--- config.mk ---
export PLATFORM = ihp-sg13g2
export DESIGN_NAME = if_fetch_stage
export DESIGN_NICKNAME = d
export VERILOG_FILES = /design/src/rtl/if_fetch_stage.sv
export SDC_FILE = /design/constraint.sdc
export NUM_CORES = 1
export LEC_CHECK = 0
export BUFFER_PORTS_ARGS = -buffer_cell sg13g2_buf_1
export CAP_MARGIN = 20
export CORE_MARGIN = 18
export CORE_UTILIZATION = 56
export CTS_CLUSTER_DIAMETER = 30
export CTS_CLUSTER_SIZE = 8
export DETAILED_ROUTE_END_ITERATION = 10
export GPL_ROUTABILITY_DRIVEN = 0
export PLACE_DENSITY_LB_ADDON = 0.1
export REMOVE_ABC_BUFFERS = 1
export SYNTH_ARGS = -nofsm -noshare
export SYNTH_HDL_FRONTEND = slang
export SYNTH_SLANG_ARGS = --single-unit
--- constraint.sdc ---
create_clock -name CLK -period 6.1 [get_ports CLK]
set_clock_uncertainty 0.2 [all_clocks]
set_input_delay 1.22 -clock CLK [delete_from_list [all_inputs] [get_ports CLK]]
set_output_delay 1.22 -clock CLK [all_outputs]
set_load 0.01 [all_outputs]
--- src/rtl/if_fetch_stage.sv ---
// if_fetch_stage: RISC-V instruction fetch with a single-outstanding memory
// port, a one-entry hold buffer for decode back-pressure, redirect handling
// that discards stale responses, and the IF/ID pipeline register.
module if_fetch_stage #(
  parameter logic [31:0] RESET_PC  = 32'h0000_0000,
  parameter logic [31:0] NOP_INSTR = 32'h0000_0013
) (
  input  logic        CLK,
  input  logic        RST,
  input  logic        StallD,
  input  logic        PCSrcE,
  input  logic [31:0] PCTargetE,
  output logic        imem_req,
  output logic [31:0] imem_addr,
  input  logic        imem_rvalid,
  input  logic [31:0] imem_rdata,
  output logic [31:0] InstrD,
  output logic [31:0] PCD,
  output logic [31:0] PCPlus4D,
  output logic        ValidD,
  output logic        BusyF
);

  // FETCH: may issue; WAIT: live request in flight; HOLD: response parked
  // while decode stalls; DROP: request in flight whose data must be discarded.
  typedef enum logic [1:0] {
    FETCH = 2'd0,
    WAIT  = 2'd1,
    HOLD  = 2'd2,
    DROP  = 2'd3
  } state_e;

  state_e      state_q, state_d;
  logic [31:0] pcf_q, pcf_d;
  logic [31:0] hold_instr_q, hold_instr_d;
  logic [31:0] hold_pc_q, hold_pc_d;
  logic [31:0] instr_q, instr_d;
  logic [31:0] pcd_q, pcd_d;
  logic [31:0] pcplus4_q, pcplus4_d;
  logic        valid_q, valid_d;

  logic        deliver;
  logic [31:0] deliver_instr;
  logic [31:0] deliver_pc;
  logic [31:0] pc_plus4;
  logic [31:0] target_aligned;

  // Sequential PC advance wraps naturally at 2^32.
  assign pc_plus4       = pcf_q + 32'd4;
  // Redirect targets are forced onto a word boundary.
  assign target_aligned = PCTargetE & 32'hFFFF_FFFC;

  // Fetch control: next state, next PC, hold-buffer capture and which
  // instruction (fresh response or parked one) is offered to decode.
  always_comb begin
    // NOTE: every signal gets a default before the case so no path leaves
    // it unassigned; otherwise synthesis infers a latch.
    state_d       = state_q;
    pcf_d         = pcf_q;
    hold_instr_d  = hold_instr_q;
    hold_pc_d     = hold_pc_q;
    deliver       = 1'b0;
    deliver_instr = imem_rdata;
    deliver_pc    = pcf_q;

    unique case (state_q)
      FETCH: begin
        if (PCSrcE) begin
          pcf_d = target_aligned;
        end else begin
          state_d = WAIT;
        end
      end
      WAIT: begin
        if (imem_rvalid) begin
          if (PCSrcE) begin
            pcf_d   = target_aligned;
            state_d = FETCH;
          end else if (StallD) begin
            hold_instr_d = imem_rdata;
            hold_pc_d    = pcf_q;
            state_d      = HOLD;
          end else begin
            deliver = 1'b1;
            pcf_d   = pc_plus4;
            state_d = FETCH;
          end
        end else if (PCSrcE) begin
          pcf_d   = target_aligned;
          state_d = DROP;
        end
      end
      HOLD: begin
        if (PCSrcE) begin
          pcf_d        = target_aligned;
          hold_instr_d = 32'd0;
          hold_pc_d    = 32'd0;
          state_d      = FETCH;
        end else if (!StallD) begin
          deliver       = 1'b1;
          deliver_instr = hold_instr_q;
          deliver_pc    = hold_pc_q;
          pcf_d         = pc_plus4;
          state_d       = FETCH;
        end
      end
      DROP: begin
        if (PCSrcE) begin
          pcf_d = target_aligned;
        end
        if (imem_rvalid) begin
          state_d = FETCH;
        end
      end
      default: state_d = FETCH;
    endcase
  end

  // IF/ID next value: flush beats stall, stall beats load, otherwise bubble.
  always_comb begin
    instr_d   = instr_q;
    pcd_d     = pcd_q;
    pcplus4_d = pcplus4_q;
    valid_d   = valid_q;

    if (PCSrcE || (!StallD && !deliver)) begin
      instr_d   = NOP_INSTR;
      pcd_d     = 32'd0;
      pcplus4_d = 32'd4;
      valid_d   = 1'b0;
    end else if (!StallD) begin
      instr_d   = deliver_instr;
      pcd_d     = deliver_pc;
      pcplus4_d = deliver_pc + 32'd4;
      valid_d   = 1'b1;
    end
  end

  // State, PC, hold buffer and IF/ID registers; reset abandons any request.
  always_ff @(posedge CLK or posedge RST) begin
    if (RST) begin
      state_q      <= FETCH;
      pcf_q        <= RESET_PC;
      hold_instr_q <= 32'd0;
      hold_pc_q    <= 32'd0;
      instr_q      <= NOP_INSTR;
      pcd_q        <= 32'd0;
      pcplus4_q    <= 32'd4;
      valid_q      <= 1'b0;
    end else begin
      // NOTE: non-blocking assignments let every register sample the
      // pre-edge values, independent of statement order.
      state_q      <= state_d;
      pcf_q        <= pcf_d;
      hold_instr_q <= hold_instr_d;
      hold_pc_q    <= hold_pc_d;
      instr_q      <= instr_d;
      pcd_q        <= pcd_d;
      pcplus4_q    <= pcplus4_d;
      valid_q      <= valid_d;
    end
  end

  // A redirect suppresses the request so the old PC is never fetched.
  assign imem_req  = (state_q == FETCH) && !PCSrcE && !RST;
  assign imem_addr = pcf_q;
  assign BusyF     = (state_q == WAIT) || (state_q == DROP);

  assign InstrD    = instr_q;
  assign PCD       = pcd_q;
  assign PCPlus4D  = pcplus4_q;
  assign ValidD    = valid_q;

endmodule

==> results of run 1 <==
power by group through the flow:
stage	Clock, mW	Combinational (mW)	Sequential (mW)
floorplan	0	0.200	2.08
global placement	0	0.325	2.07
detailed placement	0	0.334	2.08
CTS	1.17	0.337	2.07
global route	1.22	0.377	2.08
finish	1.16	0.333	2.07
placed cells by master (no fill, tap or decap):
master	instances
and4_1	6
o21ai_1	64
xor2_1	23
a21oi_2	2
or3_1	1
a221oi_1	1
a21o_1	12
nor3_1	3
dfrbpq_1	193
nand3b_1	2
nor2_2	2
nor4_1	4
inv_1	106
nor4_2	8
a21oi_1	17
and2_1	13
nand4_1	17
mux2_1	54
buf_16	16
and3_1	9
nand2b_1	6
buf_8	33
or4_1	2
or2_1	4
buf_1	313
nand3_1	57
nor2_1	13
nor2b_2	2
nor3_2	3
nor2b_1	5
a22oi_1	104
xnor2_1	31
nand2_1	148
area by class of cell:
type / count / area [um^2]
clock buffers: 49 / 1500
clock inverters: 1 / 5.44
fillers: 1508 / 10300
inverters: 105 / 572
multi-input cells: 613 / 6560
flip-flops and latches: 193 / 9450
repair buffers: 313 / 2270
worst max path at each step:
stage	to	slack, ns	depth (start not counted)	start
2_1_floorplan	InstrD[0]$_DFFE_PP1P_	1.20	1	RST
3_3_place_gp	imem_req	2.58	5	PCSrcE
3_5_place_dp	imem_req	2.58	5	PCSrcE
4_1_cts	imem_req	2.57	5	PCSrcE
5_1_grt	imem_req	2.52	5	PCSrcE
6_report	imem_req	2.58	5	PCSrcE
critical path: cells and delay by family:
family,cells,cell delay [ns]
buf+inv,4,0.65
simple gates,1,0.22
layer usage:
metal	part of all wire, %	vias up	track usage (%)
Metal1	-	4094	-
Metal3	46	173	17.0
Metal2	51	3574	26.0
Metal4	3.5	2	0.381
Metal5	0.0084	-	0
registers in the layout (all words and copies together) (netlist names):
name and flops:
InstrD 32, PCD 32, hold_instr_q 32, hold_pc_q 32, imem_addr 32, PCPlus4D 30, state_q 2, ValidD 1
kinds of logic after synthesis:
| kind of cell | synth area share (%) |
|---|---|
| XOR/XNOR | 4.47 |
| AND/OR/NAND/NOR | 15.6 |
| flip-flops | 54.0 |
| AO/OA/AOI/OAI | 11.7 |
| buffers and inverters | 8.63 |
| multiplexers | 5.59 |
==> impl_metrics.csv, run 1 <==
group,metric,value,unit
run_status,status,"finished, violations left",
run_status,violations,"max-fanout violations",
critical_path,path_max_fanout,8,
floorplan,coreArea,30700,um^2
critical_path,cp-end-kind,"output port",
pwr,power.leakage,765,nW
place,placed_area,18900,um^2
critical_path,arrival,2.10,ns
drt,drtPass1Iterations,5,
sta,holdWs,0.0782,ns
synth,synthCells,1001,
critical_path,rr_worst_depth,8,
pwr,clockPowerShare,32.6,%
drt,via_count,7843,
cells_and_area,final_cell_area,20400,um^2
sta,post-route-min-period,3.52,ns
cts,cts_resized,0,
place,hpwl,28100,um
critical_path,crit_slowest_cell,"nor4_1",
drt,metal2_length,18300,um
synth,syn_area,17500,um^2
cells_and_area,fin_nets,1344,
cts,cts_setup_buffers,0,
place,dp_slack,2.58,ns
cells_and_area,drive_gt1_share,5.18,%
drt,dr_wl_metal4,1260,um
hold_path,min_from,"PCPlus4D[15]$_DFFE_PP0P_",
hold_path,holdCritPathClass,"reg -> reg",
hold_path,hold_path_end,"PCPlus4D[15]$_DFFE_PP0P_",
floorplan,design.die.area,45300,um^2
sta,finalSetupTns,0,ns
sta,worst_slack,2.58,ns
sta,max_freq,284,MHz
place,io_buffers,197,
synth,synth_top_area_cell,"dfrbpq_1",
critical_path,cp_slowest_stage_delay,0.22,ns
sta,relSlewSlack,78.5,%
grt,grt_pass1_vias,8233,
critical_path,path_cells,"buf_1 -> buf_1 -> buf_1 -> nor4_1 -> buf_1",
synth,synth_area_leaders,"dfrbpq_1, a22oi_1, nand2_1, mux2_1, o21ai_1",
synth,yosysMostFrequentCell,"dfrbpq_1",
floorplan,die_h,213,um
floorplan,nWellTaps,0,
cts,ctsHoldBuffers,0,
synth,yosysTopAreaCellShare,54.0,%
drt,wl_per_cell,28.2,um
sta,finalMaxSlewViolations,0,
cts,cts.clk_slew.worst_paths,0.03,ns
drt,drt_wl_total,35900,um
cts,clk_path_buf_depth,3,
synth,ys.flop_type,"dfrbpq_1",
cts,htreeDepth,5,
cells_and_area,final_cells,1274,
critical_path,r2r_end,"PCPlus4D[26]$_DFFE_PP0P_",
pwr,switching_share,18.8,%
sta,worst_pin_slew,0.540,ns
synth,synth.avg_cell_area,17.5,um^2
cts,insertion_delay,0.37,ns
synth,ys_seq_area_share,54.0,%
grt,antenna_found_initial,0,
sta,rsz0062_at_grt,"false",
cells_and_area,fin_util,66.3,%
critical_path,worstReg2RegStart,"state_q[1]$_DFFE_PP0P_",
pwr,seqPwrFrac,58.1,%
drt,viasPerCell,6.16,
run,max-cap-violations,0,
drt,drtAntennaViolNets,0,
synth,ys_ff_latch,193,
floorplan,io-pin-count,200,
critical_path,r2r_slack,3.81,ns
drt,drt-initial-drc-count,428,
cts,tritoncts,"done",
critical_path,critPathKind,"in -> out",
floorplan,die_w,213,um
floorplan,initial_core_util,57.1,%
place,dp_cells,1224,
cells_and_area,area_growth,16.2,%
grt,grt_pass1_wl,56000,um
drt,drc,0,
grt,overflow,0,
sta,fin_crit_sh,57.7,%
synth,synthDistinctLibCells,35,
drt,wl_metal3,16300,um
synth,yosysWarnings,1,
pwr,internal_power,2.89,mW
floorplan,rows,46,
critical_path,path_common_cell,"buf_1",
cts,cts_num_sinks,193,
cts,numCtsBuffers,49,
cts,root_buffer,"buf_8",
sta,timing.final.hold_violations,0,
synth,yosys-top-cells-count,"dfrbpq_1, nand2_1, inv_1",
pwr,power,3.56,mW
pwr,combPwrFrac,9.4,%
sta,drv_fanout,1,
pwr,p_per_area,175,nW/um^2
critical_path,required,4.68,ns
cells_and_area,diodes,0,
pwr,p_sw,670,uW
critical_path,start_kind,"input pin",
grt,grt_use_total,10.6,%
pwr,ir_drop,3.67,mV
hold_path,hold_depth,2,
grt,grt_max_degree,17,
sta,setup_viol,0,
Note: power is estimated with default switching activity, not from simulation.
==> run 2, diff against run 1 <==
--- a/config.mk
+++ b/config.mk
@@ -8,7 +8,7 @@
 export BUFFER_PORTS_ARGS = -buffer_cell sg13g2_buf_1
 export CAP_MARGIN = 20
 export CORE_MARGIN = 18
-export CORE_UTILIZATION = 56
+export CORE_UTILIZATION = 51
 export CTS_CLUSTER_DIAMETER = 30
 export CTS_CLUSTER_SIZE = 8
 export DETAILED_ROUTE_END_ITERATION = 10
==> constraint.sdc (replaced) <==
create_clock -name CLK -period 3.1 [get_ports CLK]
set_clock_uncertainty 0.2 [all_clocks]
set_input_delay 0.62 -clock CLK [delete_from_list [all_inputs] [get_ports CLK]]
set_output_delay 0.62 -clock CLK [all_outputs]
set_load 0.01 [all_outputs]
==> impl_metrics.csv, run 2 (synthesis gave the netlist of run 1 again) <==
group,metric,value,unit
run_status,status,"finished, violations left",
run_status,violations,"max-fanout violations",
critical_path,path_common_cell,"buf_1",
cts,cts.clk_slew.worst_paths,0.03,ns
cts,numCtsBuffers,49,
floorplan,initial_core_util,52.3,%
cells_and_area,diodes,0,
cts,root_buffer,"buf_8",
floorplan,nWellTaps,0,
drt,drtPass1Iterations,4,
grt,grt_pass1_vias,8203,
sta,finalSetupTns,0,ns
critical_path,r2r_slack,0.93,ns
critical_path,critPathKind,"reg -> reg",
cells_and_area,final_cell_area,20500,um^2
grt,grt_use_total,9.82,%
cells_and_area,fill_cells,1748,
critical_path,start_kind,"flop",
hold_path,holdCritPathClass,"reg -> reg",
critical_path,path_cells,"nand2b_1 -> buf_1 -> and2_1 -> nor2_1 -> buf_1 -> buf_1 -> a22oi_1 -> inv_1",
cells_and_area,most-common-layout-cells,"buf_1, dfrbpq_1, nand2_1, inv_1, a22oi_1",
critical_path,arrival,2.22,ns
cts,tritoncts,"done",
sta,max_freq,461,MHz
critical_path,cp-end-kind,"flop",
cells_and_area,multiInputGateArea,6560,um^2
cells_and_area,drive_gt1_share,6.01,%
sta,worst_pin_slew,0.490,ns
sta,fin_crit_sh,69.9,%
place,io_buffers,197,
grt,grt_max_degree,17,
floorplan,rows,48,
floorplan,io-pin-count,200,
sta,rsz0062_at_grt,"false",
critical_path,cp_slowest_stage_delay,0.39,ns
cts,insertion_delay,0.37,ns
cells_and_area,regArea,9450,um^2
sta,timing.final.hold_violations,0,
grt,antenna_found_initial,0,
drt,drt-initial-drc-count,269,
drt,metal2_length,19000,um
grt,overflow,0,
drt,drc,0,
drt,dr_wl_metal4,567,um
drt,drtAntennaViolNets,0,
floorplan,coreArea,33500,um^2
cells_and_area,fin_nets,1351,
cells_and_area,area_growth,16.7,%
floorplan,design.die.area,49000,um^2
cells_and_area,layout_commonest_cell,"buf_1",
pwr,p_per_area,342,nW/um^2
sta,relSlewSlack,80.5,%
floorplan,die_w,221,um
cts,cts_setup_buffers,0,
place,placed_area,18900,um^2
pwr,power,6.99,mW
drt,wl_per_cell,28.4,um
pwr,ir_drop,10.6,mV
grt,grt_pass1_wl,56100,um
critical_path,required,3.16,ns
cts,cts_num_sinks,193,
critical_path,path_max_fanout,8,
cts,cts_resized,0,
critical_path,crit_slowest_cell,"nor2_1",
cells_and_area,fin_util,61.0,%
place,hpwl,28700,um
run,max-cap-violations,0,
drt,via_count,7731,
drt,viasPerCell,6.04,
drt,wl_metal3,16700,um
floorplan,die_h,221,um
cts,ctsHoldBuffers,0,
drt,drt_wl_total,36300,um
sta,setup_viol,0,
cts,htreeDepth,5,
sta,drv_fanout,1,
pwr,power.leakage,930,nW
cts,clk_path_buf_depth,3,
sta,finalMaxSlewViolations,0,
sta,post-route-min-period,2.17,ns
## run 2: changes by cell type in the layout (fill, tap and decap cells not counted)
| cell | delta |
|---|---|
| buf_2 | +9 |
| buf_1 | -4 |
| buf_4 | +2 |
## run 2: path summary, 6_finish.rpt
check / endpoint / startpoint / depth (start not counted)
worst max-delay path: InstrD[9]$_DFFE_PP0P_ / state_q[1]$_DFFE_PP0P_ / 8
worst min-delay path: PCPlus4D[19]$_DFFE_PP0P_ / PCPlus4D[19]$_DFFE_PP0P_ / 2
worst max register to register: InstrD[9]$_DFFE_PP0P_ / state_q[1]$_DFFE_PP0P_ / 8
worst min register to register: PCPlus4D[19]$_DFFE_PP0P_ / PCPlus4D[19]$_DFFE_PP0P_ / 2
max in group asynchronous: InstrD[0]$_DFFE_PP1P_ / RST / 5
min in group asynchronous: hold_pc_q[21]$_DFFE_PP0P_ / RST / 2
## run 2: report_power, final
group          switching, mW  internal, mW  total, mW
Clock                  0.742          1.53       2.27
Sequential             0.180          3.88       4.06
Combinational          0.388         0.266      0.654
## run 2: critical path: cells and delay by family, from the launching register on
| family | cells | cell delay [ns] |
|---|---|---|
| AOI/OAI and AO/OA | 1 | 0.09 |
| buffers and inverters | 4 | 0.75 |
| DFF | 1 | 0.25 |
| and+or+nand+nor | 3 | 0.76 |
## run 2: metal layers
metal   GRT usage, %  vias to the layer above  part of all wire, %
Metal1             -                     4102                    -
Metal2          24.0                     3532                   52
Metal3          16.0                       97                   46
Metal4         0.117                        0                  1.6
Metal5             0                        -                    0
## run 2: cell type report
| class | instances | share of cell area (%) |
|---|---|---|
| inverter | 105 | 2.79 |
| timing repair buffer | 320 | 11.5 |
| clock buffer | 49 | 7.36 |
| clock inverter | 1 | 0.0266 |
| sequential | 193 | 46.2 |
| multi-input combinational | 613 | 32.1 |
## run 2: per-stage QoR
step / hold WS [ns] / cells / setup WS, ns
after detailed placement: 0.0739 / 1231 / 0.628
after global placement: 0.0688 / 1231 / 0.655
after floorplan: 0.0602 / 911 / -1.20
final: 0.0777 / 1281 / 0.932
after CTS: 0.0815 / 1281 / 0.931
after global routing: 0.0912 / 1281 / 0.740
==> run 3, diff against run 2 <==
==> constraint.sdc (replaced) <==
create_clock -name CLK -period 1.75 [get_ports CLK]
set_clock_uncertainty 0.2 [all_clocks]
set_input_delay 0.35 -clock CLK [delete_from_list [all_inputs] [get_ports CLK]]
set_output_delay 0.35 -clock CLK [all_outputs]
set_load 0.01 [all_outputs]
==> impl_metrics.csv, run 3 (synthesis gave the netlist of run 1 again) <==
group,metric,value,unit
critical_path,critPathLaunch,"state_q[0]$_DFFE_PP0P_",
place,io_buffers,197,
drt,wl_per_cell,27.5,um
drt,drtAntennaViolNets,0,
floorplan,coreArea,33500,um^2
cells_and_area,fin_nets,1513,
critical_path,arrival,1.74,ns
floorplan,initial_core_util,52.3,%
cts,root_buffer,"buf_8",
hold_path,holdCritPathClass,"reg -> reg",
sta,relSlewSlack,91.3,%
place,dp_slack,-0.168,ns
sta,max_freq,588,MHz
pwr,p_per_area,560,nW/um^2
cells_and_area,regArea,9460,um^2
critical_path,required,1.80,ns
place,hpwl,30300,um
cts,cts.clk_slew.worst_paths,0.03,ns
hold_path,min_from,"PCPlus4D[21]$_DFFE_PP0P_",
critical_path,crit_slowest_cell,"dfrbpq_2",
sta,finalMaxSlewViolations,0,
cts,htreeDepth,5,
critical_path,critPathKind,"reg -> reg",
critical_path,start_kind,"flop",
cells_and_area,fin_util,67.4,%
cells_and_area,diodes,0,
floorplan,io-pin-count,200,
critical_path,cp_slowest_stage_delay,0.22,ns
critical_path,r2r_slack,0.05,ns
floorplan,design.die.area,49000,um^2
critical_path,rr_worst_depth,9,
sta,worst_pin_slew,0.219,ns
grt,grt_use_total,10.7,%
cells_and_area,fill_cells,1647,
drt,drt_wl_total,39700,um
critical_path,path_max_fanout,8,
cells_and_area,most-common-layout-cells,"buf_1, dfrbpq_1, nand2_1, inv_1, a22oi_1",
pwr,ir_drop,8.06,mV
grt,grt_pass1_wl,60600,um
floorplan,nWellTaps,0,
cts,insertion_delay,0.37,ns
grt,overflow,0,
critical_path,path_cells,"nand2b_2 -> buf_1 -> nor4_2 -> a22oi_1 -> buf_4 -> buf_1 -> nor4_2 -> xnor2_1 -> o21ai_1",
grt,grt_max_degree,17,
drt,via_count,8436,
sta,fin_crit_sh,97.1,%
critical_path,r2r_end,"PCPlus4D[27]$_DFFE_PP0P_",
sta,setup_viol,0,
floorplan,die_w,221,um
cells_and_area,drive_gt1_share,9.36,%
cts,tritoncts,"done",
floorplan,rows,48,
run_status,status,"finished, violations left",
cts,cts_num_sinks,193,
sta,timing.final.hold_violations,0,
critical_path,cp-end-kind,"flop",
grt,antenna_found_initial,0,
hold_path,hold_depth,2,
cells_and_area,area_growth,29.0,%
cells_and_area,layout_commonest_cell,"buf_1",
drt,viasPerCell,5.85,
sta,drv_fanout,1,
pwr,power.leakage,834,nW
grt,grt_pass1_vias,8842,
run,max-cap-violations,0,
cells_and_area,multiInputGateArea,6590,um^2
floorplan,die_h,221,um
run_status,violations,"max-fanout violations",
drt,drc,0,
cts,numCtsBuffers,49,
drt,drtPass1Iterations,5,
cts,clk_path_buf_depth,3,
sta,worst_slack,0.0507,ns
hold_path,hold_path_end,"PCPlus4D[21]$_DFFE_PP0P_",
critical_path,worstReg2RegStart,"state_q[0]$_DFFE_PP0P_",
sta,post-route-min-period,1.70,ns
drt,drt-initial-drc-count,458,
==> run 3: worst max-delay path by stage <==
| stage | end | slack, ns | depth (start not counted) |
|---|---|---|---|
| floorplan | InstrD[0]$_DFFE_PP1P_ | -2.28 | 1 |
| detailed placement | PCPlus4D[21]$_DFFE_PP0P_ | -0.17 | 8 |
| finish | PCPlus4D[27]$_DFFE_PP0P_ | 0.05 | 9 |
| global placement | PCPlus4D[21]$_DFFE_PP0P_ | -0.15 | 8 |
| global route | PCPlus4D[27]$_DFFE_PP0P_ | -0.02 | 9 |
| CTS | PCPlus4D[27]$_DFFE_PP0P_ | 0.001 | 8 |
==> run 3: worst max-delay path: cells and delay by family, from the launching register on <==
family	cells	cell delay (ns)
compound gates	2	0.18
xor+xnor	1	0.13
buf+inv	3	0.37
flops	1	0.22
simple gates	3	0.48
==> run 3: through the flow <==
stage / hold WS, ns / instance area [um^2] / setup TNS [ns] / std cells / power, mW
6_report: 0.0786 / 22600 / 0 / 1443 / 12.7
5_1_grt: 0.0938 / 22600 / -0.0172 / 1443 / 13.1
4_1_cts: 0.0824 / 22500 / 0 / 1435 / 12.7
3_5_place_dp: 0.0740 / 19900 / -3.88 / 1322 / 8.54
3_3_place_gp: 0.0686 / 19900 / -2.81 / 1322 / 8.50
2_1_floorplan: 0.0602 / 16600 / -679.34 / 911 / 7.96
==> run 3: repair_timing <==
action | CTS | global route
setup endpoints to repair | 9 | 90
setup buffers | 0 | 8
gates cloned | 0 | 0
endpoints found under the hold margin | 64 | 0
pin swaps | 1 | 3
hold buffers | 63 | 0
resized for setup | 2 | 7
==> run 3: per-layer routing <==
layer,GRT usage (%),up-vias,wire [um]
Metal1,-,4434,-
Metal3,16.9,171,17400
Metal5,0,-,27
Metal2,26.7,3828,21100
Metal4,0.0987,3,1150
==> run 3: cell type report <==
type	count	share of cell area, %
Sequential cell	193	41.8
Multi-Input combinational cell	613	29.2
Timing Repair Buffer	482	19.8
Clock buffer	49	6.65
Inverter	105	2.53
Clock inverter	1	0.0241
==> run 3: report_power, final <==
| part | switching [mW] | internal [mW] |
|---|---|---|
| logic | 0.783 | 0.650 |
| registers | 0.290 | 6.88 |
| clock network | 1.33 | 2.71 |
| total | 2.41 | 10.2 |
